This design was run with modified .lib files in place of the original ASAP7 PDK's. Gate delays, capacitances and power were changed (see the excerpt below), so these are not the results of the original ASAP7. The PDK's .lef, .gds and wire RC files are unchanged.

**src/rtl/pc_seq_if.sv**
```systemverilog
// rtl/pc_seq_if.sv - fetch handshake, branch request and shared-adder bundle for pc_seq
interface pc_seq_if;
  logic        imem_req;
  logic        imem_gnt;
  logic        instr_valid;
  logic        stall;
  logic        br_take;
  logic        br_jalr;
  logic [31:0] br_imm;
  logic [31:0] rs1_data;
  logic        trap;
  logic [31:0] add_a;
  logic [31:0] add_b;
  logic [31:0] add_sum;
  logic [31:0] pc;
  logic        misalign_err;
  logic [31:0] retire_cnt;

  // sequencer side
  modport master (
    output imem_req, add_a, add_b, pc, misalign_err, retire_cnt,
    input  imem_gnt, instr_valid, stall, br_take, br_jalr, br_imm, rs1_data, trap, add_sum
  );

  // core / memory / adder side
  modport slave (
    input  imem_req, add_a, add_b, pc, misalign_err, retire_cnt,
    output imem_gnt, instr_valid, stall, br_take, br_jalr, br_imm, rs1_data, trap, add_sum
  );
endinterface

```
**src/rtl/pc_seq.sv**
```systemverilog
// rtl/pc_seq.sv - program counter sequencer: fetch handshake FSM, next-PC select, retire counter
module pc_seq #(
  parameter logic [31:0] RESET_PC = 32'h0000_0000,
  parameter logic [31:0] TRAP_VEC = 32'h0000_0100
) (
  input logic       clk,
  input logic       rst_n,
  pc_seq_if.master  bus
);

  typedef enum logic [1:0] {IDLE, REQ, WAIT, UPD} state_t;

  state_t      state_q, state_d;
  logic [31:0] pc_q, pc_d;
  logic [31:0] retire_cnt_q, retire_cnt_d;
  logic        imem_req_q, imem_req_d;
  logic        misalign_err_q, misalign_err_d;
  logic [31:0] add_a, add_b;
  logic [31:0] target;

  // Operand steering for the shared adder; only a taken branch in UPD redirects it
  always_comb begin
    add_a = pc_q;
    add_b = 32'd4;
    if ((state_q == UPD) && !bus.trap && bus.br_take) begin
      add_a = bus.br_jalr ? bus.rs1_data : pc_q;
      add_b = bus.br_imm;
    end
  end

  // Next state, next PC and registered-output values
  always_comb begin
    state_d        = state_q;
    pc_d           = pc_q;
    retire_cnt_d   = retire_cnt_q;
    misalign_err_d = 1'b0;
    // JALR clears bit 0 of the sum; the misalign test then looks at bit 1
    target         = bus.br_jalr ? {bus.add_sum[31:1], 1'b0} : bus.add_sum;
    case (state_q)
      IDLE: state_d = REQ;
      REQ:  if (bus.imem_gnt) state_d = WAIT;
      WAIT: if (bus.instr_valid) state_d = UPD;
      UPD: begin
        if (!bus.stall) begin
          state_d      = REQ;
          retire_cnt_d = retire_cnt_q + 32'd1;
          if (bus.trap) begin
            pc_d = TRAP_VEC;
          end else if (bus.br_take) begin
            if (target[1]) begin
              pc_d           = TRAP_VEC;
              misalign_err_d = 1'b1;
            end else begin
              pc_d = target;
            end
          end else begin
            pc_d = bus.add_sum;
          end
        end
      end
      default: state_d = IDLE;
    endcase
    // imem_req comes from a flop so add_sum can never reach it combinationally
    imem_req_d = (state_d == REQ);
  end

  // State and output registers with asynchronous reset
  always_ff @(posedge clk or negedge rst_n) begin
    if (!rst_n) begin
      state_q        <= IDLE;
      pc_q           <= RESET_PC;
      retire_cnt_q   <= 32'd0;
      imem_req_q     <= 1'b0;
      misalign_err_q <= 1'b0;
    end else begin
      state_q        <= state_d;
      pc_q           <= pc_d;
      retire_cnt_q   <= retire_cnt_d;
      imem_req_q     <= imem_req_d;
      misalign_err_q <= misalign_err_d;
    end
  end

  assign bus.imem_req     = imem_req_q;
  assign bus.pc           = pc_q;
  assign bus.retire_cnt   = retire_cnt_q;
  assign bus.misalign_err = misalign_err_q;
  assign bus.add_a        = add_a;
  assign bus.add_b        = add_b;

endmodule

```
**src/flat_wrapper.sv**
```systemverilog
// flat-port wrapper written by rule: the top's interface ports become plain ports
module pc_seq_flat 
#(
  parameter logic [31:0] RESET_PC = 32'h0000_0000,
  parameter logic [31:0] TRAP_VEC = 32'h0000_0100
)
  (clk, rst_n, bus_imem_req, bus_add_a, bus_add_b, bus_pc, bus_misalign_err, bus_retire_cnt, bus_imem_gnt, bus_instr_valid, bus_stall, bus_br_take, bus_br_jalr, bus_br_imm, bus_rs1_data, bus_trap, bus_add_sum);
  pc_seq_if bus_i ();
  input logic clk;
  input logic rst_n;
  output wire logic [$bits(bus_i.imem_req)-1:0] bus_imem_req;
  output wire logic [$bits(bus_i.add_a)-1:0] bus_add_a;
  output wire logic [$bits(bus_i.add_b)-1:0] bus_add_b;
  output wire logic [$bits(bus_i.pc)-1:0] bus_pc;
  output wire logic [$bits(bus_i.misalign_err)-1:0] bus_misalign_err;
  output wire logic [$bits(bus_i.retire_cnt)-1:0] bus_retire_cnt;
  input wire logic [$bits(bus_i.imem_gnt)-1:0] bus_imem_gnt;
  input wire logic [$bits(bus_i.instr_valid)-1:0] bus_instr_valid;
  input wire logic [$bits(bus_i.stall)-1:0] bus_stall;
  input wire logic [$bits(bus_i.br_take)-1:0] bus_br_take;
  input wire logic [$bits(bus_i.br_jalr)-1:0] bus_br_jalr;
  input wire logic [$bits(bus_i.br_imm)-1:0] bus_br_imm;
  input wire logic [$bits(bus_i.rs1_data)-1:0] bus_rs1_data;
  input wire logic [$bits(bus_i.trap)-1:0] bus_trap;
  input wire logic [$bits(bus_i.add_sum)-1:0] bus_add_sum;
  assign bus_imem_req = bus_i.imem_req;
  assign bus_add_a = bus_i.add_a;
  assign bus_add_b = bus_i.add_b;
  assign bus_pc = bus_i.pc;
  assign bus_misalign_err = bus_i.misalign_err;
  assign bus_retire_cnt = bus_i.retire_cnt;
  assign bus_i.imem_gnt = bus_imem_gnt;
  assign bus_i.instr_valid = bus_instr_valid;
  assign bus_i.stall = bus_stall;
  assign bus_i.br_take = bus_br_take;
  assign bus_i.br_jalr = bus_br_jalr;
  assign bus_i.br_imm = bus_br_imm;
  assign bus_i.rs1_data = bus_rs1_data;
  assign bus_i.trap = bus_trap;
  assign bus_i.add_sum = bus_add_sum;
  pc_seq #(.RESET_PC(RESET_PC), .TRAP_VEC(TRAP_VEC)) u_core (.clk(clk), .rst_n(rst_n), .bus(bus_i));
endmodule
```
**config.mk**
```make
export PLATFORM = asap7
export DESIGN_NAME = pc_seq_flat
export DESIGN_NICKNAME = d
export VERILOG_FILES = /design/src/rtl/pc_seq_if.sv /design/src/rtl/pc_seq.sv /design/src/flat_wrapper.sv
export SDC_FILE = /design/constraint.sdc
export NUM_CORES = 1
export LEC_CHECK = 0
export ABC_CLOCK_PERIOD_IN_PS = 240
export BC_NLDM_LIB_FILES = /design/modified/asap7sc7p5t_AO_RVT_FF_nldm_211120.lib /design/modified/asap7sc7p5t_INVBUF_RVT_FF_nldm_220122.lib /design/modified/asap7sc7p5t_OA_RVT_FF_nldm_211120.lib /design/modified/asap7sc7p5t_SIMPLE_RVT_FF_nldm_211120.lib /design/modified/asap7sc7p5t_SEQ_RVT_FF_nldm_220123.lib
export BUFFER_PORTS_ARGS = -buffer_cell BUFx4_ASAP7_75t_R
export CORE_UTILIZATION = 45
export CORNER = BC
export CTS_CLUSTER_DIAMETER = 5
export DETAILED_ROUTE_END_ITERATION = 7
export PLACE_DENSITY = 0.8
export SLEW_MARGIN = 40
export SYNTH_ARGS = -nofsm -noshare
export SYNTH_HDL_FRONTEND = slang
export SYNTH_SLANG_ARGS = --single-unit
```
**constraint.sdc**
```tcl
# times in ps, capacitances in fF
create_clock -name clk -period 240 [get_ports clk]
set_clock_uncertainty 15 [all_clocks]
set_input_delay 12 -clock clk [delete_from_list [all_inputs] [get_ports clk]]
set_output_delay 12 -clock clk [all_outputs]
set_load 5 [all_outputs]
```
**asap7_excerpts/config.mk**
```make
# From asap7/config.mk (excerpt)
# The design's config.mk overrides what is set with ?=.
export DONT_USE_CELLS          = *x1p*_ASAP7* *xp*_ASAP7*
export DONT_USE_CELLS          += SDF* ICG*
export PLACE_DENSITY ?= 0.60
export MIN_ROUTING_LAYER       ?= M2
export MIN_CLK_ROUTING_LAYER   ?= M4
export MAX_ROUTING_LAYER       ?= M7
```
**asap7_excerpts/tech.lef**
```lef
# From asap7/lef/asap7_tech_1x_201209.lef (excerpt)
LAYER M1
  TYPE ROUTING ;
  DIRECTION VERTICAL ;
  PITCH 0.036 ;
  WIDTH 0.018 ;
END M1
LAYER M2
  TYPE ROUTING ;
  DIRECTION HORIZONTAL ;
  WIDTH 0.018 ;
  PITCH 0.045 0.036 ;
END M2
LAYER M3
  TYPE ROUTING ;
  DIRECTION VERTICAL ;
  PITCH 0.036 ;
  WIDTH 0.018 ;
END M3
LAYER M4
  TYPE ROUTING ;
  DIRECTION HORIZONTAL ;
  PITCH 0.048 ;
  WIDTH 0.024 ;
END M4
LAYER M5
  TYPE ROUTING ;
  DIRECTION VERTICAL ;
  PITCH 0.048 ;
  WIDTH 0.024 ;
END M5
LAYER M6
  TYPE ROUTING ;
  DIRECTION HORIZONTAL ;
  PITCH 0.064 ;
  WIDTH 0.032 ;
END M6
LAYER M7
  TYPE ROUTING ;
  DIRECTION VERTICAL ;
  PITCH 0.064 ;
  WIDTH 0.032 ;
  TYPE ROUTING ;
  DIRECTION VERTICAL ;
END M7
# From asap7/lef/asap7sc7p5t_28_R_1x_220121a.lef (excerpt)
SITE asap7sc7p5t
  CLASS CORE ;
  SIZE 0.054 BY 0.270 ;
END asap7sc7p5t
```
**asap7_excerpts/setRC.tcl**
```tcl
# From asap7/setRC.tcl (excerpt)
# Resistance in kohm and capacitance in fF, per um of wire. Final timing uses extracted values instead.
set_layer_rc -layer M2 -resistance 4.62311E-02 -capacitance 1.84542E-01
set_layer_rc -layer M3 -resistance 3.63251E-02 -capacitance 1.53955E-01
set_layer_rc -layer M4 -resistance 2.03083E-02 -capacitance 1.89434E-01
set_layer_rc -layer M5 -resistance 1.93005E-02 -capacitance 1.71593E-01
set_layer_rc -layer M6 -resistance 1.18619E-02 -capacitance 1.76146E-01
set_layer_rc -layer M7 -resistance 1.25311E-02 -capacitance 1.47030E-01
set_wire_rc -signal -resistance 3.23151E-02 -capacitance 1.73323E-01
set_wire_rc -clock -resistance 5.13971E-02 -capacitance 1.44549E-01
```
**asap7_excerpts/modified/cells.lib**
```liberty
/* modified .lib: these are not the original PDK's values */
/* An excerpt, not the whole library; the values are the modified ones that the flow read. Cells:
   for some kinds of gate, the type with the most instances after synthesis of the first run. It
   also covers part of the worst setup path after layout of the first run. Delay tables are given
   for some arcs of that path, cut to the rows and columns near its slews and loads. Of an arc's
   conditions, only those that set its delay on the path are kept. The other tables are samples, cut
   to their first index points. Units and nominal conditions, the same in each file, are given once.
   Other cells, attributes and tables are omitted. */
/* /design/modified/asap7sc7p5t_AO_RVT_FF_nldm_211120.lib (modified) */
library (asap7sc7p5t_AO_RVT_FF_nldm_211120) {
  delay_model : table_lookup;
  capacitive_load_unit (1,ff);
  leakage_power_unit : "1pW";
  time_unit : "1ps";
  voltage_unit : "1V";
  nom_voltage : 0.77;
  lu_table_template (delay_template_7x7_x1) {
    variable_1 : input_net_transition;
    variable_2 : total_output_net_capacitance;
  }
  cell (AO21x1_ASAP7_75t_R) {
    area : 0.08748;
    leakage_power () {
      value : 130.404;
    }
    pin (Y) {
      direction : output;
      function : "(A1 * A2) + (B)";
      timing () {
        related_pin : "A1";
        timing_sense : positive_unate;
        timing_type : combinational;
        cell_rise (delay_template_7x7_x1) {
          index_1 ("40, 80, 160");
          index_2 ("0.72, 1.44");
          values ( \
            "24.297, 27.72", \
            "28.3516, 31.8727", \
            "32.7731, 36.5762" \
          );
        }
      }
    }
    pin (A1) {
      direction : input;
      capacitance : 0.533207;
      rise_capacitance : 0.533207;
      fall_capacitance : 0.525973;
    }
    pin (A2) {
      direction : input;
      capacitance : 0.545389;
      rise_capacitance : 0.545389;
      fall_capacitance : 0.545241;
    }
    pin (B) {
      direction : input;
      capacitance : 0.545638;
      rise_capacitance : 0.539063;
      fall_capacitance : 0.545638;
    }
  }
}
/* /design/modified/asap7sc7p5t_INVBUF_RVT_FF_nldm_220122.lib (modified) */
library (asap7sc7p5t_INVBUF_RVT_FF_nldm_211120) {
  lu_table_template (delay_template_7x7_x1) {
    variable_1 : input_net_transition;
    variable_2 : total_output_net_capacitance;
  }
  power_lut_template (power_template_7x7_x1) {
    variable_1 : input_transition_time;
    variable_2 : total_output_net_capacitance;
  }
  cell (BUFx12f_ASAP7_75t_R) {
    area : 0.26244;
    pin (Y) {
      direction : output;
      function : "A";
      timing () {
        related_pin : "A";
        timing_sense : positive_unate;
        timing_type : combinational;
        cell_rise (delay_template_7x7_x1) {
          index_1 ("20, 40");
          index_2 ("11.52, 23.04, 46.08, 92.16");
          values ( \
            "15.3599, 18.1662, 23.2714, 33.0978", \
            "18.3537, 21.2074, 26.3498, 36.2259" \
          );
        }
      }
    }
    pin (A) {
      direction : input;
      capacitance : 2.49768;
      rise_capacitance : 2.49768;
      fall_capacitance : 2.49303;
    }
  }
  cell (BUFx2_ASAP7_75t_R) {
    area : 0.0729;
    leakage_power () {
      value : 225.275;
    }
    pin (Y) {
      direction : output;
      function : "A";
    }
    pin (A) {
      direction : input;
      capacitance : 0.55396;
      rise_capacitance : 0.55396;
      fall_capacitance : 0.553638;
    }
  }
  cell (BUFx4f_ASAP7_75t_R) {
    area : 0.11664;
    pin (Y) {
      direction : output;
      function : "A";
      timing () {
        related_pin : "A";
        timing_sense : positive_unate;
        timing_type : combinational;
        cell_rise (delay_template_7x7_x1) {
          index_1 ("5, 10");
          index_2 ("2.88, 5.76, 11.52");
          values ( \
            "10.738, 12.7675, 16.321", \
            "12.0719, 14.0688, 17.6484" \
          );
        }
      }
    }
    pin (A) {
      direction : input;
      capacitance : 1.04635;
      rise_capacitance : 1.04635;
      fall_capacitance : 1.04581;
    }
  }
  cell (INVx1_ASAP7_75t_R) {
    area : 0.04374;
    leakage_power () {
      value : 78.9312;
    }
    pin (Y) {
      direction : output;
      function : "!A";
      internal_power () {
        related_pin : "A";
        rise_power (power_template_7x7_x1) {
          index_1 ("5, 10");
          index_2 ("0.72, 1.44, 2.88");
          values ( \
            "0.115524, 0.118979, 0.121814", \
            "0.11123, 0.11331, 0.115414" \
          );
        }
      }
    }
    pin (A) {
      direction : input;
      capacitance : 0.622182;
      rise_capacitance : 0.622147;
      fall_capacitance : 0.622182;
    }
  }
  cell (INVx2_ASAP7_75t_R) {
    area : 0.05832;
    pin (Y) {
      direction : output;
      function : "!A";
      timing () {
        related_pin : "A";
        timing_sense : negative_unate;
        timing_type : combinational;
        cell_rise (delay_template_7x7_x1) {
          index_1 ("20, 40");
          index_2 ("1.44, 2.88");
          values ( \
            "10.1585, 13.8534", \
            "13.5029, 18.3899" \
          );
        }
      }
    }
    pin (A) {
      direction : input;
      capacitance : 1.20161;
      rise_capacitance : 1.20074;
      fall_capacitance : 1.20161;
    }
  }
}
/* /design/modified/asap7sc7p5t_OA_RVT_FF_nldm_211120.lib (modified) */
library (asap7sc7p5t_OA_RVT_FF_nldm_211120) {
  lu_table_template (delay_template_7x7_x1) {
    variable_1 : input_net_transition;
    variable_2 : total_output_net_capacitance;
  }
  cell (OA21x2_ASAP7_75t_R) {
    area : 0.10206;
    leakage_power () {
      value : 262.832;
    }
    pin (Y) {
      direction : output;
      function : "(A1 * B) + (A2 * B)";
      timing () {
        related_pin : "B";
        timing_sense : positive_unate;
        timing_type : combinational;
        when : "(A1 * !A2)";
        cell_rise (delay_template_7x7_x1) {
          index_1 ("5, 10, 20");
          index_2 ("1.44, 2.88");
          values ( \
            "20.7624, 24.0275", \
            "21.9375, 25.2006", \
            "24.2324, 27.4909" \
          );
        }
      }
    }
    pin (A1) {
      direction : input;
      capacitance : 0.51942;
      rise_capacitance : 0.512501;
      fall_capacitance : 0.51942;
    }
    pin (A2) {
      direction : input;
      capacitance : 0.544732;
      rise_capacitance : 0.544732;
      fall_capacitance : 0.544674;
    }
    pin (B) {
      direction : input;
      capacitance : 0.53451;
      rise_capacitance : 0.53451;
      fall_capacitance : 0.528572;
    }
  }
}
/* /design/modified/asap7sc7p5t_SIMPLE_RVT_FF_nldm_211120.lib (modified) */
library (asap7sc7p5t_SIMPLE_RVT_FF_nldm_250407) {
  lu_table_template (delay_template_7x7) {
    variable_1 : input_net_transition;
    variable_2 : total_output_net_capacitance;
  }
  power_lut_template (power_template_7x7) {
    variable_1 : input_transition_time;
    variable_2 : total_output_net_capacitance;
  }
  cell (AND2x2_ASAP7_75t_R) {
    area : 0.08748;
    cell_leakage_power : 115.151;
    leakage_power () {
      value : 115.151;
    }
    pin (Y) {
      direction : output;
      function : "(A * B)";
      internal_power () {
        related_pin : "B";
        rise_power (power_template_7x7) {
          index_1 ("5, 10");
          index_2 ("1.44, 2.88, 5.76");
          values ( \
            "0.508177, 0.525147, 0.541481", \
            "0.500493, 0.515326, 0.533313" \
          );
        }
      }
    }
    pin (A) {
      direction : input;
      capacitance : 0.51463;
      rise_capacitance : 0.51463;
      fall_capacitance : 0.504355;
    }
    pin (B) {
      direction : input;
      capacitance : 0.52508;
      rise_capacitance : 0.524286;
      fall_capacitance : 0.52508;
    }
  }
  cell (AND4x2_ASAP7_75t_R) {
    area : 0.11664;
    pin (Y) {
      direction : output;
      function : "(A * B * C * D)";
      timing () {
        related_pin : "A";
        timing_sense : positive_unate;
        timing_type : combinational;
        cell_rise (delay_template_7x7) {
          index_1 ("10, 20");
          index_2 ("1.44, 2.88, 5.76, 11.52");
          values ( \
            "23.0169, 26.0275, 30.9271, 39.1911", \
            "25.4429, 28.4477, 33.3388, 41.5884" \
          );
        }
      }
    }
    pin (A) {
      direction : input;
      capacitance : 0.597732;
      rise_capacitance : 0.596749;
      fall_capacitance : 0.597732;
    }
    pin (B) {
      direction : input;
      capacitance : 0.558414;
      rise_capacitance : 0.558414;
      fall_capacitance : 0.548472;
    }
    pin (C) {
      direction : input;
      capacitance : 0.556344;
      rise_capacitance : 0.556344;
      fall_capacitance : 0.546079;
    }
    pin (D) {
      direction : input;
      capacitance : 0.572479;
      rise_capacitance : 0.572479;
      fall_capacitance : 0.561353;
    }
  }
  cell (NAND2x1_ASAP7_75t_R) {
    area : 0.08748;
    cell_leakage_power : 190.59;
    leakage_power () {
      value : 190.59;
    }
    pin (Y) {
      direction : output;
      function : "(!A) + (!B)";
      timing () {
        related_pin : "A";
        timing_sense : negative_unate;
        timing_type : combinational;
        cell_rise (delay_template_7x7) {
          index_1 ("5, 10, 20");
          index_2 ("0.72, 1.44");
          values ( \
            "8.68553, 10.9281", \
            "10.5213, 12.7772", \
            "13.7696, 16.4538" \
          );
        }
      }
    }
    pin (A) {
      direction : input;
      capacitance : 0.798445;
      rise_capacitance : 0.798445;
      fall_capacitance : 0.773529;
    }
    pin (B) {
      direction : input;
      capacitance : 0.799607;
      rise_capacitance : 0.798416;
      fall_capacitance : 0.799607;
    }
  }
  cell (NOR2x1_ASAP7_75t_R) {
    area : 0.08748;
    cell_leakage_power : 98.168;
    leakage_power () {
      value : 98.168;
    }
    pin (Y) {
      direction : output;
      function : "(!A * !B)";
      timing () {
        related_pin : "A";
        timing_sense : negative_unate;
        timing_type : combinational;
        cell_rise (delay_template_7x7) {
          index_1 ("5, 10");
          index_2 ("0.72, 1.44, 2.88");
          values ( \
            "8.9924, 11.496, 16.3928", \
            "10.6076, 13.1912, 18.1125" \
          );
        }
      }
    }
    pin (A) {
      direction : input;
      capacitance : 0.947813;
      rise_capacitance : 0.915893;
      fall_capacitance : 0.947813;
    }
    pin (B) {
      direction : input;
      capacitance : 0.960645;
      rise_capacitance : 0.960645;
      fall_capacitance : 0.95894;
    }
  }
  cell (OR3x1_ASAP7_75t_R) {
    area : 0.08748;
    cell_leakage_power : 143.429;
    leakage_power () {
      value : 143.429;
    }
    pin (Y) {
      direction : output;
      function : "(A) + (B) + (C)";
      timing () {
        related_pin : "A";
        timing_sense : positive_unate;
        timing_type : combinational;
        cell_rise (delay_template_7x7) {
          index_1 ("5, 10, 20");
          index_2 ("0.72, 1.44, 2.88");
          values ( \
            "8.08828, 9.77354, 12.9323", \
            "9.22768, 10.9151, 14.0799", \
            "10.784, 12.4957, 15.7039" \
          );
        }
      }
    }
    pin (A) {
      direction : input;
      capacitance : 0.614473;
      rise_capacitance : 0.614473;
      fall_capacitance : 0.613319;
    }
    pin (B) {
      direction : input;
      capacitance : 0.576396;
      rise_capacitance : 0.565372;
      fall_capacitance : 0.576396;
    }
    pin (C) {
      direction : input;
      capacitance : 0.607492;
      rise_capacitance : 0.595173;
      fall_capacitance : 0.607492;
    }
  }
  cell (TIEHIx1_ASAP7_75t_R) {
    area : 0.04374;
    cell_leakage_power : 1.95455;
    leakage_power () {
      value : 1.95455;
    }
    pin (H) {
      direction : output;
      function : "1";
    }
  }
  cell (XNOR2x2_ASAP7_75t_R) {
    area : 0.16038;
    cell_leakage_power : 387.456;
    leakage_power () {
      value : 387.456;
    }
    pin (Y) {
      direction : output;
      function : "(A * B) + (!A * !B)";
      timing () {
        related_pin : "A";
        timing_sense : non_unate;
        timing_type : combinational;
        cell_rise (delay_template_7x7) {
          index_1 ("5, 10, 20");
          index_2 ("1.44, 2.88");
          values ( \
            "17.4177, 19.3223", \
            "18.3882, 20.2973", \
            "20.0868, 21.9936" \
          );
        }
      }
    }
    pin (A) {
      direction : input;
      capacitance : 1.14717;
      rise_capacitance : 1.14038;
      fall_capacitance : 1.14717;
    }
    pin (B) {
      direction : input;
      capacitance : 1.0752;
      rise_capacitance : 1.0752;
      fall_capacitance : 0.97331;
    }
  }
}
/* /design/modified/asap7sc7p5t_SEQ_RVT_FF_nldm_220123.lib (modified) */
library (asap7sc7p5t_SEQ_RVT_FF_nldm_220123) {
  lu_table_template (delay_template_7x7) {
    variable_1 : input_net_transition;
    variable_2 : total_output_net_capacitance;
  }
  power_lut_template (passive_power_template_7x1) {
    variable_1 : input_transition_time;
  }
  cell (DFFASRHQNx1_ASAP7_75t_R) {
    area : 0.37908;
    leakage_power () {
      value : 291.727;
    }
    pin (QN) {
      direction : output;
      function : "IQN";
      timing () {
        related_pin : "CLK";
        timing_sense : non_unate;
        timing_type : rising_edge;
        cell_fall (delay_template_7x7) {
          index_1 ("10, 20");
          index_2 ("1.44, 2.88, 5.76");
          values ( \
            "40.7186, 46.8457, 56.1872", \
            "43.4307, 49.5661, 58.9081" \
          );
        }
      }
    }
    pin (CLK) {
      direction : input;
      capacitance : 0.442774;
      rise_capacitance : 0.442774;
      fall_capacitance : 0.442603;
      internal_power () {
        when : "(!D * !RESETN * !SETN * !QN)";
        rise_power (passive_power_template_7x1) {
          index_1 ("5, 10");
          values ( \
            "0.304395, 0.299991" \
          );
        }
      }
    }
    pin (D) {
      direction : input;
      capacitance : 0.548618;
      rise_capacitance : 0.548618;
      fall_capacitance : 0.54605;
    }
    pin (RESETN) {
      direction : input;
      capacitance : 0.70656;
      rise_capacitance : 0.70656;
      fall_capacitance : 0.704267;
    }
    pin (SETN) {
      direction : input;
      capacitance : 1.02472;
      rise_capacitance : 1.02266;
      fall_capacitance : 1.02472;
    }
    ff (IQN,IQNN) {
      clear : "!SETN";
      clocked_on : "CLK";
      next_state : "!D";
      preset : "!RESETN";
    }
  }
}
```
Results with the modified .lib:
Use of the excerpt's cells after synthesis of the first run
{"lib_cell": "INVx1", "n": 75, "area_um2": 3.280}
{"lib_cell": "DFFASRHQNx1", "n": 68, "area_um2": 25.777}
{"lib_cell": "AND2x2", "n": 38, "area_um2": 3.324}
{"lib_cell": "AO21x1", "n": 34, "area_um2": 2.974}
{"lib_cell": "BUFx2", "n": 20, "area_um2": 1.458}
{"lib_cell": "XNOR2x2", "n": 15, "area_um2": 2.406}
{"lib_cell": "OR3x1", "n": 12, "area_um2": 1.050}
{"lib_cell": "OA21x2", "n": 8, "area_um2": 0.816}
{"lib_cell": "NOR2x1", "n": 5, "area_um2": 0.437}
{"lib_cell": "NAND2x1", "n": 3, "area_um2": 0.262}
{"lib_cell": "TIEHIx1", "n": 1, "area_um2": 0.044}
{"lib_cell": "other types (15)", "n": 102, "area_um2": 11.168}
{"lib_cell": "all cells", "n": 381, "area_um2": 52.998}

Cell delays on the worst setup path of the routed design of the first run
Extracted parasitics: loads include the wires, and delays are computed at the effective capacitance, not at the whole load.
{"block": "layout_launch", "path_type": "register -> output", "launch_clock_arrival_ps": 38.4}
{"lib_cell": "DFFASRHQNx1", "pins": "CLK to QN", "edges": "rise to fall", "wire_delay_in_ps": 0.0, "input_transition_ps": 13.1, "output_load_fF": 2.06, "arc_delay_ps": 44.1}
{"lib_cell": "INVx2", "pins": "A to Y", "edges": "fall to rise", "wire_delay_in_ps": 0.1, "input_transition_ps": 22.2, "output_load_fF": 1.57, "arc_delay_ps": 10.8}
{"lib_cell": "AND4x2", "pins": "A to Y", "edges": "rise to rise", "wire_delay_in_ps": 0.2, "input_transition_ps": 12.8, "output_load_fF": 4.91, "arc_delay_ps": 30.0}
{"lib_cell": "BUFx12f", "pins": "A to Y", "edges": "rise to rise", "wire_delay_in_ps": 0.4, "input_transition_ps": 21.6, "output_load_fF": 24.03, "arc_delay_ps": 14.4}
{"lib_cell": "AO21x1", "pins": "A1 to Y", "edges": "rise to rise", "wire_delay_in_ps": 12.0, "input_transition_ps": 40.1, "output_load_fF": 0.59, "arc_delay_ps": 23.7}
{"lib_cell": "OA21x2", "pins": "B to Y", "edges": "rise to rise", "wire_delay_in_ps": 0.0, "input_transition_ps": 11.2, "output_load_fF": 1.08, "arc_delay_ps": 21.4}
{"lib_cell": "BUFx4f", "pins": "A to Y", "edges": "rise to rise", "wire_delay_in_ps": 0.1, "input_transition_ps": 9.7, "output_load_fF": 5.15, "arc_delay_ps": 13.3}
{"block": "layout_capture", "arrival_ps": 209.4, "t_required_ps": 213.0, "path_slack_ps": 3.6}

Results with the modified .lib:
==> impl_metrics.env, run 1 <==
export IMPL_synth_top_area_cell="DFFASRHQNx1_ASAP7_75t_R"
export IMPL_drt_vias_per_instance=6.31
export IMPL_cts_num_sinks=68
export IMPL_drt_drc_violations_left=0
export IMPL_die_w_um=12.9
export IMPL_timing_hold_worst_class="in -> reg"
export IMPL_finalNetCount=899
export IMPL_worst_hold_path_num_cells=4
export IMPL_fin_tns_setup_ps=0
export IMPL_unrepaired_setup_endpoints_after_global_routing="no"
export IMPL_period_needed_ps=236
export IMPL_syn_area_per_cell_um2=0.139
export IMPL_post_synth_top_area_fraction=0.486
export IMPL_tightest_slew_ps=48.9
export IMPL_detailed_place_hpwl_um=1220
export IMPL_core_area_um2=114
export IMPL_largest_incremental_delay_on_the_critical_path_ps=44
export IMPL_cpMaxStageDelayCell="DFFASRHQNx1_ASAP7_75t_R"
export IMPL_clkTransAtPathRegs_ps=14
export IMPL_grt_first_pass_wirelength_um=2620
export IMPL_grt_pass1_vias=5151
export IMPL_worst_endpoint_required_ps=213
export IMPL_ys_async_sr_fraction=1.00
export IMPL_worst_skew_pair_late_latency_ps=39
export IMPL_yosys_register_bits=68
export IMPL_groute_usage_overall=0.123
export IMPL_total_leakage_power_nw=114
export IMPL_ys_seq_area_frac=0.486
export IMPL_synthTopCellsByArea="DFFASRHQNx1_ASAP7_75t_R 49%, AO22x1_ASAP7_75t_R 7.2%, AND2x2_ASAP7_75t_R 6.3%"
export IMPL_final_hold_worst_slack_ps=1.33
export IMPL_setup_viol=0
export IMPL_sequence_of_cells_on_the_critical_path="INVx2, AND4x2, BUFx12f, AO21x1, OA21x2, BUFx4f"
export IMPL_dr_pass1_iters=4
export IMPL_area_growth_pct=74.3
export IMPL_slew_violations=0
export IMPL_setup_worst_path_class="reg -> out"
export IMPL_pwr_density_cell_nw_per_um2=24400
export IMPL_tritoncts_num_buffers=9
export IMPL_grt_start_max_net_pins=69
export IMPL_max_freq_mhz=4230
export IMPL_routedLengthm2_um=563
export IMPL_routed_wirelength_um=1750
export IMPL_dieArea_um2=165
export IMPL_final_min_period_over_clock_period=0.985
export IMPL_route_detailed_wl_per_inst_um=2.00
export IMPL_design_portCount=234
export IMPL_dr_wl_m3_um=839
export IMPL_crit_path_max_fanout=32
export IMPL_initial_drt_markers=128
export IMPL_htree_num_levels=3
export IMPL_clockBufferDepth=2
export IMPL_final_layout_size_suffix_gt1_frac=0.558
export IMPL_drv_max_cap_violation_count=0
export IMPL_global_placement_routability_congestion=0.547
export IMPL_yosys_most_used_dff="DFFASRHQNx1_ASAP7_75t_R"
export IMPL_critPathLaunchType="register"
export IMPL_timing_final_hold_violations=0
export IMPL_num_antenna_cells=0
export IMPL_placement_io_buffers=233
export IMPL_std_cell_rows=39
export IMPL_critPathCaptureType="output port"
export IMPL_final_instance_count_excl_fill=878
export IMPL_peakVddDrop_uv=15000
export IMPL_fp_dieH_um=12.9
export IMPL_cell_area_after_synthesis_um2=53.0
export IMPL_ant_nets=0
export IMPL_grt_overflow=0
export IMPL_rr_worst_depth=7
export IMPL_status="finished, final reports clean"
export IMPL_timing_max_slew_rel_slack=0.847
export IMPL_cts_root_buf="BUFx4_ASAP7_75t_R"
export IMPL_synthDistinctLibCells=26
export IMPL_route_m4_wl_um=259
export IMPL_floorplan_initialDensity=0.466
export IMPL_worst_ep_arrival_time_ps=209
export IMPL_cts_tree="done"
export IMPL_netlist_instances=381
export IMPL_place_detailed_instances=743
export IMPL_synth_warning_count=1
export IMPL_vias=5540
-- cell type report --
type,count,area [um2]
clock buffers,13,1.47
inverters,75,3.31
multi-input cells,218,22.6
flip-flops and latches,68,25.8
well taps,78,2.27
fillers,518,21.4
repair buffers,355,33.7
tie cells,68,2.97
clock inverters,3,0.233
-- path summary, 6_finish.rpt --
path / start / end / slack (ps)
max in group asynchronous: rst_n / u_core.bus.retire_cnt[28] / 144
worst max register to register: u_core.state_q[0] / u_core.bus.pc[30] / 9
worst min-delay path: bus_add_sum[22] / u_core.bus.pc[22] / 1
worst min register to register: u_core.bus.pc[8] / u_core.bus.pc[8] / 30
worst max-delay path: u_core.state_q[1] / bus_add_a[0] / 4
min in group asynchronous: rst_n / u_core.bus.pc[12] / 5
-- timing repair --
item	CTS	global route
resized for setup	6	3
hold buffers	103	4
setup endpoints to repair	32	42
cloned	1	2
hold endpoints to repair	104	9
pin swaps	2	5
setup buffers	3	4
-- synth_stat cells (2+ instances only) --
cell,n
AND2x2_ASAP7_75t_R,38
AND3x1_ASAP7_75t_R,31
AND4x1_ASAP7_75t_R,3
AO21x1_ASAP7_75t_R,34
AO22x1_ASAP7_75t_R,29
AOI21x1_ASAP7_75t_R,5
BUFx2_ASAP7_75t_R,20
DFFASRHQNx1_ASAP7_75t_R,68
INVx1_ASAP7_75t_R,75
NAND2x1_ASAP7_75t_R,3
NOR2x1_ASAP7_75t_R,5
OA21x2_ASAP7_75t_R,8
OAI21x1_ASAP7_75t_R,7
OR2x2_ASAP7_75t_R,5
OR3x1_ASAP7_75t_R,12
OR3x2_ASAP7_75t_R,2
OR4x1_ASAP7_75t_R,11
OR5x1_ASAP7_75t_R,3
XNOR2x2_ASAP7_75t_R,15
-- flip-flops by register name, summed over array words and instances (netlist names) --
name and flops:
u_core.bus.imem_req 1, u_core.bus.misalign_err 1, u_core.bus.pc 32, u_core.bus.retire_cnt 32, u_core.state_q 2
-- worst max-delay path: cells and delay by family (launching register included) --
family	cells	cell delay (ps)
AOI/OAI and AO/OA	2	45
buffers and inverters	3	39
DFF	1	44
and+or+nand+nor	1	30
-- power by group --
part / switching [mW] / total (mW) / leakage (nW) / internal [mW]
Combinational: 0.823 / 1.40 / 99.1 / 0.577
Sequential: 0.0710 / 0.594 / 11.8 / 0.523
Clock: 0.142 / 0.257 / 3.38 / 0.115
-- through the flow --
stage	power, mW	utilization	cell area [um2]	setup slack, ps
2_1_floorplan	1.39	-	55.9	33.3
3_5_place_dp	1.86	0.713	81.1	14.9
3_3_place_gp	1.85	0.713	81.1	18.2
5_1_grt	2.32	0.812	92.3	0.438
4_1_cts	2.22	0.798	90.8	0.371
6_report	2.25	0.812	92.3	3.58
-- layer usage --
metal  share of wire  GRT usage  vias to the layer above
M7                 0          0                        -
M6                 0          0                        0
M1                 -          -                     2015
M4              0.15     0.0449                      124
M2              0.32      0.278                     2848
M5             0.052     0.0379                        0
M3              0.48      0.245                      553
-- cell families (layout without fill, tap and decap cells) --
| group | count (synthesis) | in the layout | share of synthesized area |
|---|---|---|---|
| buf+inv | 95 | 446 | 0.0894 |
| compound gates | 86 | 87 | 0.177 |
| other cells | 1 | 68 | 0.000825 |
| flops | 68 | 68 | 0.486 |
| simple gates | 115 | 115 | 0.198 |
| xor+xnor | 16 | 16 | 0.0487 |
-- placed cells by master, fill, tap and decap left out, types with 3 or more instances in the layout --
cell type,instances
OR5x1_ASAP7_75t_R,3
OR4x1_ASAP7_75t_R,11
BUFx3_ASAP7_75t_R,9
BUFx2_ASAP7_75t_R,109
OR3x1_ASAP7_75t_R,12
TIEHIx1_ASAP7_75t_R,68
OR2x2_ASAP7_75t_R,5
AND2x2_ASAP7_75t_R,38
AOI21x1_ASAP7_75t_R,5
INVx1_ASAP7_75t_R,73
XNOR2x2_ASAP7_75t_R,15
NOR2x1_ASAP7_75t_R,5
DFFASRHQNx1_ASAP7_75t_R,68
OAI21x1_ASAP7_75t_R,7
AO21x1_ASAP7_75t_R,34
AO22x1_ASAP7_75t_R,29
BUFx4_ASAP7_75t_R,242
AND3x1_ASAP7_75t_R,31
OA21x2_ASAP7_75t_R,8
Note: power is estimated with default switching activity, not from simulation.
==> run 2: changes to the inputs <==
--- a/config.mk
+++ b/config.mk
@@ -7,7 +7,7 @@
 export LEC_CHECK = 0
 export ABC_CLOCK_PERIOD_IN_PS = 240
 export BC_NLDM_LIB_FILES = /design/modified/asap7sc7p5t_AO_RVT_FF_nldm_211120.lib /design/modified/asap7sc7p5t_INVBUF_RVT_FF_nldm_220122.lib /design/modified/asap7sc7p5t_OA_RVT_FF_nldm_211120.lib /design/modified/asap7sc7p5t_SIMPLE_RVT_FF_nldm_211120.lib /design/modified/asap7sc7p5t_SEQ_RVT_FF_nldm_220123.lib
-export BUFFER_PORTS_ARGS = -buffer_cell BUFx4_ASAP7_75t_R
+export BUFFER_PORTS_ARGS = -buffer_cell BUFx2_ASAP7_75t_R
 export CORE_UTILIZATION = 45
 export CORNER = BC
 export CTS_CLUSTER_DIAMETER = 5
Results with the modified .lib:
==> run 2 against run 1 <==
Via count is 0.87% lower. Worst hold slack better by 1.8 ps. Clock-buffer cell count is 1 higher. First-iteration DRC count fell by 46%. Flip-flop and latch count did not move. Register-to-register slack worse by 4 ps. Critical path depth is 1 higher. Clock power is 10% higher. Sequential power about the same. Final cell count is 0.80% higher. Global-route usage is 0.94 points lower. Maximum frequency rose by 0.43%.
==> impl_metrics.env, run 2 (same netlist as run 1, synthesis figures left out) <==
export IMPL_status="finished, final reports clean"
export IMPL_drt_vias_per_instance=6.21
export IMPL_post_route_cell_area_um2=86.4
export IMPL_period_needed_ps=235
export IMPL_crit_path_max_fanout=16
export IMPL_pwr_density_cell_nw_per_um2=24800
export IMPL_post_dp_cell_area_um2=74.4
export IMPL_final_layout_size_suffix_gt1_frac=0.561
export IMPL_clockBufferDepth=2
export IMPL_cts_root_buf="BUFx4_ASAP7_75t_R"
export IMPL_worst_ep_arrival_time_ps=256
export IMPL_grt_pass1_vias=5157
export IMPL_final_hold_worst_slack_ps=3.17
export IMPL_unrepaired_setup_endpoints_after_global_routing="yes"
export IMPL_intPower_mw=1.12
export IMPL_max_freq_mhz=4250
export IMPL_critPathLaunchType="register"
export IMPL_drt_drc_violations_left=0
export IMPL_grt_overflow=0
export IMPL_timing_final_hold_violations=0
export IMPL_route_detailed_wl_per_inst_um=1.86
export IMPL_peakVddDrop_uv=14900
export IMPL_total_leakage_power_nw=96.6
export IMPL_share_clk_of_total_power=0.132
export IMPL_routed_wirelength_um=1650
export IMPL_num_antenna_cells=0
export IMPL_final_cell_mix="345 x BUFx2_ASAP7_75t_R, 73 x INVx1_ASAP7_75t_R, 68 x DFFASRHQNx1_ASAP7_75t_R, 68 x TIEHIx1_ASAP7_75t_R, 38 x AND2x2_ASAP7_75t_R"
export IMPL_grt_start_max_net_pins=69
export IMPL_global_placement_routability_congestion=0.571
export IMPL_floorplan_initialDensity=0.466
export IMPL_timing_hold_worst_class="in -> async"
export IMPL_filler_cell_count=536
export IMPL_share_seq_of_total_power=0.278
export IMPL_dr_pass1_iters=4
export IMPL_cts_num_sinks=68
export IMPL_worst_endpoint_required_ps=261
export IMPL_setup_viol=0
export IMPL_setup_worst_path_class="reg -> reg"
export IMPL_grt_first_pass_wirelength_um=2450
export IMPL_design_portCount=234
export IMPL_dieArea_um2=165
export IMPL_tritoncts_num_buffers=9
export IMPL_die_w_um=12.9
export IMPL_core_area_um2=114
export IMPL_detailed_place_hpwl_um=1150
export IMPL_area_growth_pct=63.1
export IMPL_finalNetCount=906
export IMPL_initial_drt_markers=69
export IMPL_clkTransAtPathRegs_ps=14
export IMPL_htree_num_levels=3
export IMPL_power_switching_mw=1.03
export IMPL_drv_max_cap_violation_count=0
export IMPL_layout_commonest_cell="BUFx2_ASAP7_75t_R"
export IMPL_slew_violations=0
export IMPL_placement_io_buffers=233
export IMPL_worst_skew_pair_late_latency_ps=39
export IMPL_fp_dieH_um=12.9
export IMPL_share_comb_of_total_power=0.590
export IMPL_cts_tree="done"
export IMPL_vias=5492
export IMPL_final_min_period_over_clock_period=0.981
export IMPL_timing_max_slew_rel_slack=0.831
export IMPL_ant_nets=0
export IMPL_power_switching_fraction=0.479
export IMPL_tightest_slew_ps=53.9
export IMPL_std_cell_rows=39
export IMPL_groute_usage_overall=0.114
export IMPL_critPathCaptureType="register"
==> run 2: cell count changes in the layout (fill, tap and decap cells not counted), sizes merged <==
cell / previous run / this run
BUF: 368 / 376
INV: 78 / 77
==> run 2: final timing paths <==
path	from	to	slack, ps	depth (start not counted)
worst min-delay path	rst_n	u_core.bus.pc[15]	3	6
max in group asynchronous	rst_n	u_core.bus.retire_cnt[27]	163	7
min in group clk	bus_add_sum[13]	u_core.bus.pc[13]	4	5
worst max register to register	u_core.state_q[0]	u_core.bus.pc[14]	5	7
worst max-delay path	u_core.state_q[0]	u_core.bus.pc[14]	5	7
worst min register to register	u_core.bus.retire_cnt[29]	u_core.bus.retire_cnt[29]	31	1
==> run 2: repair_timing <==
item | in CTS | in global routing
gates resized for setup | 6 | 6
pin swaps | 1 | 5
hold endpoints to repair | 75 | 38
cloned | 1 | 1
setup endpoints to repair | 32 | 53
hold buffers | 110 | 4
setup buffers | 2 | 4
==> run 2: cell type report <==
| class | instances | area (um2) | area share |
|---|---|---|---|
| repair buffers | 362 | 27.5 | 0.318 |
| flip-flops and latches | 68 | 25.8 | 0.298 |
| multi-input cells | 218 | 22.6 | 0.262 |
| inverters | 75 | 3.31 | 0.0383 |
| tie cells | 68 | 2.97 | 0.0344 |
| well taps | 78 | 2.27 | 0.0263 |
| clock buffers | 14 | 1.81 | 0.0209 |
| clock inverters | 2 | 0.160 | 0.00186 |
==> run 2: routing by layer <==
layer | GRT usage | wire length [um]
M5 | 0.0454 | 105
M6 | 0 | 0
M3 | 0.228 | 774
M4 | 0.0404 | 256
M7 | 0 | 0
M2 | 0.246 | 509
==> run 2: power by group through the flow <==
stage                     registers, mW  logic (mW)  clock network (mW)
after detailed placement          0.605        1.11                   0
after CTS                         0.594        1.23               0.285
after global placement            0.601        1.10                   0
after global routing              0.602        1.31               0.298
final                             0.595        1.26               0.283
after floorplan                   0.593       0.795                   0
==> run 2: worst max-delay path, cell delays in order (launching register included) <==
cell and delay, ps:
DFFASRHQNx1_ASAP7_75t_R 47, INVx2_ASAP7_75t_R 9, BUFx3_ASAP7_75t_R 12, BUFx3_ASAP7_75t_R 11, AND3x1_ASAP7_75t_R 19, OA211x2_ASAP7_75t_R 58
AO22x1_ASAP7_75t_R 43, BUFx2_ASAP7_75t_R 14
==> run 2: per-stage QoR <==
step | worst slack [ps] | setup TNS [ps] | cells | power [mW] | utilization
2_1_floorplan | 33.3 | 0 | 448 | 1.39 | -
3_3_place_gp | 19.0 | 0 | 745 | 1.70 | 0.654
3_5_place_dp | 14.1 | 0 | 745 | 1.72 | 0.654
4_1_cts | 0.558 | 0 | 874 | 2.11 | 0.746
5_1_grt | -2.68 | -4.53 | 885 | 2.21 | 0.760
6_report | 4.59 | 0 | 885 | 2.14 | 0.760
==> run 3: changes to the inputs <==
--- a/config.mk
+++ b/config.mk
@@ -5,9 +5,10 @@
 export SDC_FILE = /design/constraint.sdc
 export NUM_CORES = 1
 export LEC_CHECK = 0
-export ABC_CLOCK_PERIOD_IN_PS = 240
+export ABC_CLOCK_PERIOD_IN_PS = 250
 export BC_NLDM_LIB_FILES = /design/modified/asap7sc7p5t_AO_RVT_FF_nldm_211120.lib /design/modified/asap7sc7p5t_INVBUF_RVT_FF_nldm_220122.lib /design/modified/asap7sc7p5t_OA_RVT_FF_nldm_211120.lib /design/modified/asap7sc7p5t_SIMPLE_RVT_FF_nldm_211120.lib /design/modified/asap7sc7p5t_SEQ_RVT_FF_nldm_220123.lib
 export BUFFER_PORTS_ARGS = -buffer_cell BUFx2_ASAP7_75t_R
+export CAP_MARGIN = 5
 export CORE_UTILIZATION = 45
 export CORNER = BC
 export CTS_CLUSTER_DIAMETER = 5
==> constraint.sdc (replaced) <==
# times in ps, capacitances in fF
create_clock -name clk -period 250 [get_ports clk]
set_clock_uncertainty 15 [all_clocks]
set_input_delay 12.5 -clock clk [delete_from_list [all_inputs] [get_ports clk]]
set_output_delay 12.5 -clock clk [all_outputs]
set_load 5 [all_outputs]
Results with the modified .lib:
==> run 3 against run 2 <==
Non-clock buffer count shrank 6. Cell area shrank 1.9%. Clock-buffer cell count is the same. First-iteration DRC count grew 20%. Critical path type is now reg -> out. Critical endpoint is now bus_add_a[30]. Largest cell class unchanged. Largest power group unchanged.
==> impl_metrics.env, run 3 (same netlist as run 1, synthesis figures left out) <==
export IMPL_floorplan_initialDensity=0.466
export IMPL_std_cell_rows=39
export IMPL_drv_max_cap_violation_count=0
export IMPL_cp_num_buf_inv=3
export IMPL_worst_skew_pair_late_latency_ps=38
export IMPL_fin_tns_setup_ps=0
export IMPL_clkTransAtPathRegs_ps=12
export IMPL_final_layout_size_suffix_gt1_frac=0.556
export IMPL_route_detailed_wl_per_inst_um=1.82
export IMPL_initial_drt_markers=83
export IMPL_grt_overflow=0
export IMPL_timing_critical_path_from="u_core.state_q[0]"
export IMPL_design_portCount=234
export IMPL_cts_tree="done"
export IMPL_layout_commonest_cell="BUFx2_ASAP7_75t_R"
export IMPL_final_cell_mix="348 x BUFx2_ASAP7_75t_R, 74 x INVx1_ASAP7_75t_R, 68 x DFFASRHQNx1_ASAP7_75t_R, 68 x TIEHIx1_ASAP7_75t_R, 38 x AND2x2_ASAP7_75t_R"
export IMPL_fin_total_pwr_mw=1.99
export IMPL_worstSetupPathDepth=6
export IMPL_ff2ff_setup_slack_ps=17
export IMPL_status="finished, final reports clean"
export IMPL_vias=5420
export IMPL_drt_vias_per_instance=6.18
export IMPL_setup_worst_path_class="reg -> out"
export IMPL_core_area_um2=114
export IMPL_route_m4_wl_um=255
export IMPL_timing_max_slew_rel_slack=0.735
export IMPL_worstReg2RegEnd="u_core.bus.pc[3]"
export IMPL_htree_num_levels=3
export IMPL_groute_usage_overall=0.114
export IMPL_dr_pass1_iters=2
export IMPL_crit_path_max_fanout=32
export IMPL_worstReg2RegStart="u_core.state_q[0]"
export IMPL_dieArea_um2=165
export IMPL_timing_final_hold_violations=0
export IMPL_cp_endpoint="bus_add_a[30]"
export IMPL_drt_drc_violations_left=0
export IMPL_area_growth_pct=60.0
export IMPL_ant_nets=0
export IMPL_grt_first_pass_wirelength_um=2450
export IMPL_clockBufferDepth=2
export IMPL_fin_util=0.746
export IMPL_period_needed_ps=244
export IMPL_cpMaxStageDelayCell="DFFASRHQNx1_ASAP7_75t_R"
export IMPL_worst_path_dominant_cell_family="buffers and inverters"
export IMPL_sequence_of_cells_on_the_critical_path="INVx2, AND4x2, BUFx10, AO21x1, OA21x2, BUFx2"
export IMPL_finalNetCount=899
export IMPL_dr_wl_m3_um=728
export IMPL_max_freq_mhz=4100
export IMPL_worst_endpoint_required_ps=223
export IMPL_detailed_place_hpwl_um=1150
export IMPL_worst_ep_arrival_time_ps=216
export IMPL_total_leakage_power_nw=92.0
export IMPL_pwr_density_cell_nw_per_um2=23500
export IMPL_timing_hold_worst_class="in -> reg"
export IMPL_placement_io_buffers=233
export IMPL_routedLengthm2_um=503
export IMPL_num_antenna_cells=0
export IMPL_critPathLaunchType="register"
export IMPL_tritoncts_num_buffers=9
export IMPL_grt_start_max_net_pins=48
export IMPL_unrepaired_setup_endpoints_after_global_routing="no"
export IMPL_global_placement_routability_congestion=0.566
export IMPL_die_w_um=12.9
export IMPL_setup_viol=0
export IMPL_largest_incremental_delay_on_the_critical_path_ps=47
export IMPL_cts_num_sinks=68
export IMPL_tightest_slew_ps=84.8
export IMPL_slew_violations=0
export IMPL_peakVddDrop_uv=14900
export IMPL_grt_pass1_vias=5088
export IMPL_critPathCaptureType="output port"
export IMPL_routed_wirelength_um=1600
export IMPL_cts_root_buf="BUFx4_ASAP7_75t_R"
export IMPL_rr_worst_depth=5
export IMPL_fp_dieH_um=12.9
export IMPL_final_min_period_over_clock_period=0.975
run 3: how the worst min path moves through the flow:
stage | startpoint | to | cells after the start | slack, ps
floorplan | rst_n | u_core.bus.imem_req | 0 | -19
global placement | rst_n | u_core.bus.pc[12] | 1 | 3
detailed placement | rst_n | u_core.bus.pc[13] | 1 | 4
CTS | bus_imem_gnt | u_core.state_q[1] | 5 | 0.04
global route | bus_imem_gnt | u_core.state_q[1] | 5 | 3
finish | bus_imem_gnt | u_core.state_q[1] | 5 | 3
run 3: area by class of cell:
| class | instances | area [um2] |
|---|---|---|
| inverter | 75 | 3.30 |
| tie | 68 | 2.97 |
| clock inverter | 1 | 0.0729 |
| sequential | 68 | 25.8 |
| timing repair buffer | 356 | 26.4 |
| clock buffer | 14 | 1.55 |
| multi-input combinational | 217 | 22.5 |
| fill | 553 | 28.9 |
| tap | 78 | 2.27 |
run 3: worst reg2reg max path: stages (launching register included):
cell	delay, ps
DFFASRHQNx1_ASAP7_75t_R	47
INVx2_ASAP7_75t_R	11
AND3x1_ASAP7_75t_R	19
OA211x2_ASAP7_75t_R	64
AO22x1_ASAP7_75t_R	59
BUFx2_ASAP7_75t_R	13
run 3: what timing repair did:
action | 4_1_cts | 5_1_grt
hold endpoints to repair | 60 | 1
endpoints found under the setup margin | 25 | 26
setup buffers | 1 | 4
pin swaps | 0 | 4
cloned | 1 | 0
hold buffers | 111 | 1
resized for setup | 5 | 0
run 3: metal layers:
metal	part of all wire	GRT usage	up-vias
M7	0	0	-
M6	0	0	0
M5	0.069	0.0511	2
M4	0.16	0.0447	132
M3	0.46	0.222	515
M2	0.31	0.245	2760
M1	-	-	2011
run 3: report_power, final:
group	switching, mW	internal, mW
Clock	0.126	0.111
Combinational	0.775	0.412
Sequential	0.0672	0.502
run 3: through the flow:
step           hold slack, ps  setup slack, ps  cell area, um2  std cells
6_report                 2.56             6.36            84.8        877
5_1_grt                  2.81            0.677            84.8        877
4_1_cts                0.0380             2.63            84.4        872
3_5_place_dp             3.91             25.5            74.3        744
3_3_place_gp             2.83             29.2            74.3        744
2_1_floorplan           -18.9             43.3            55.9        448
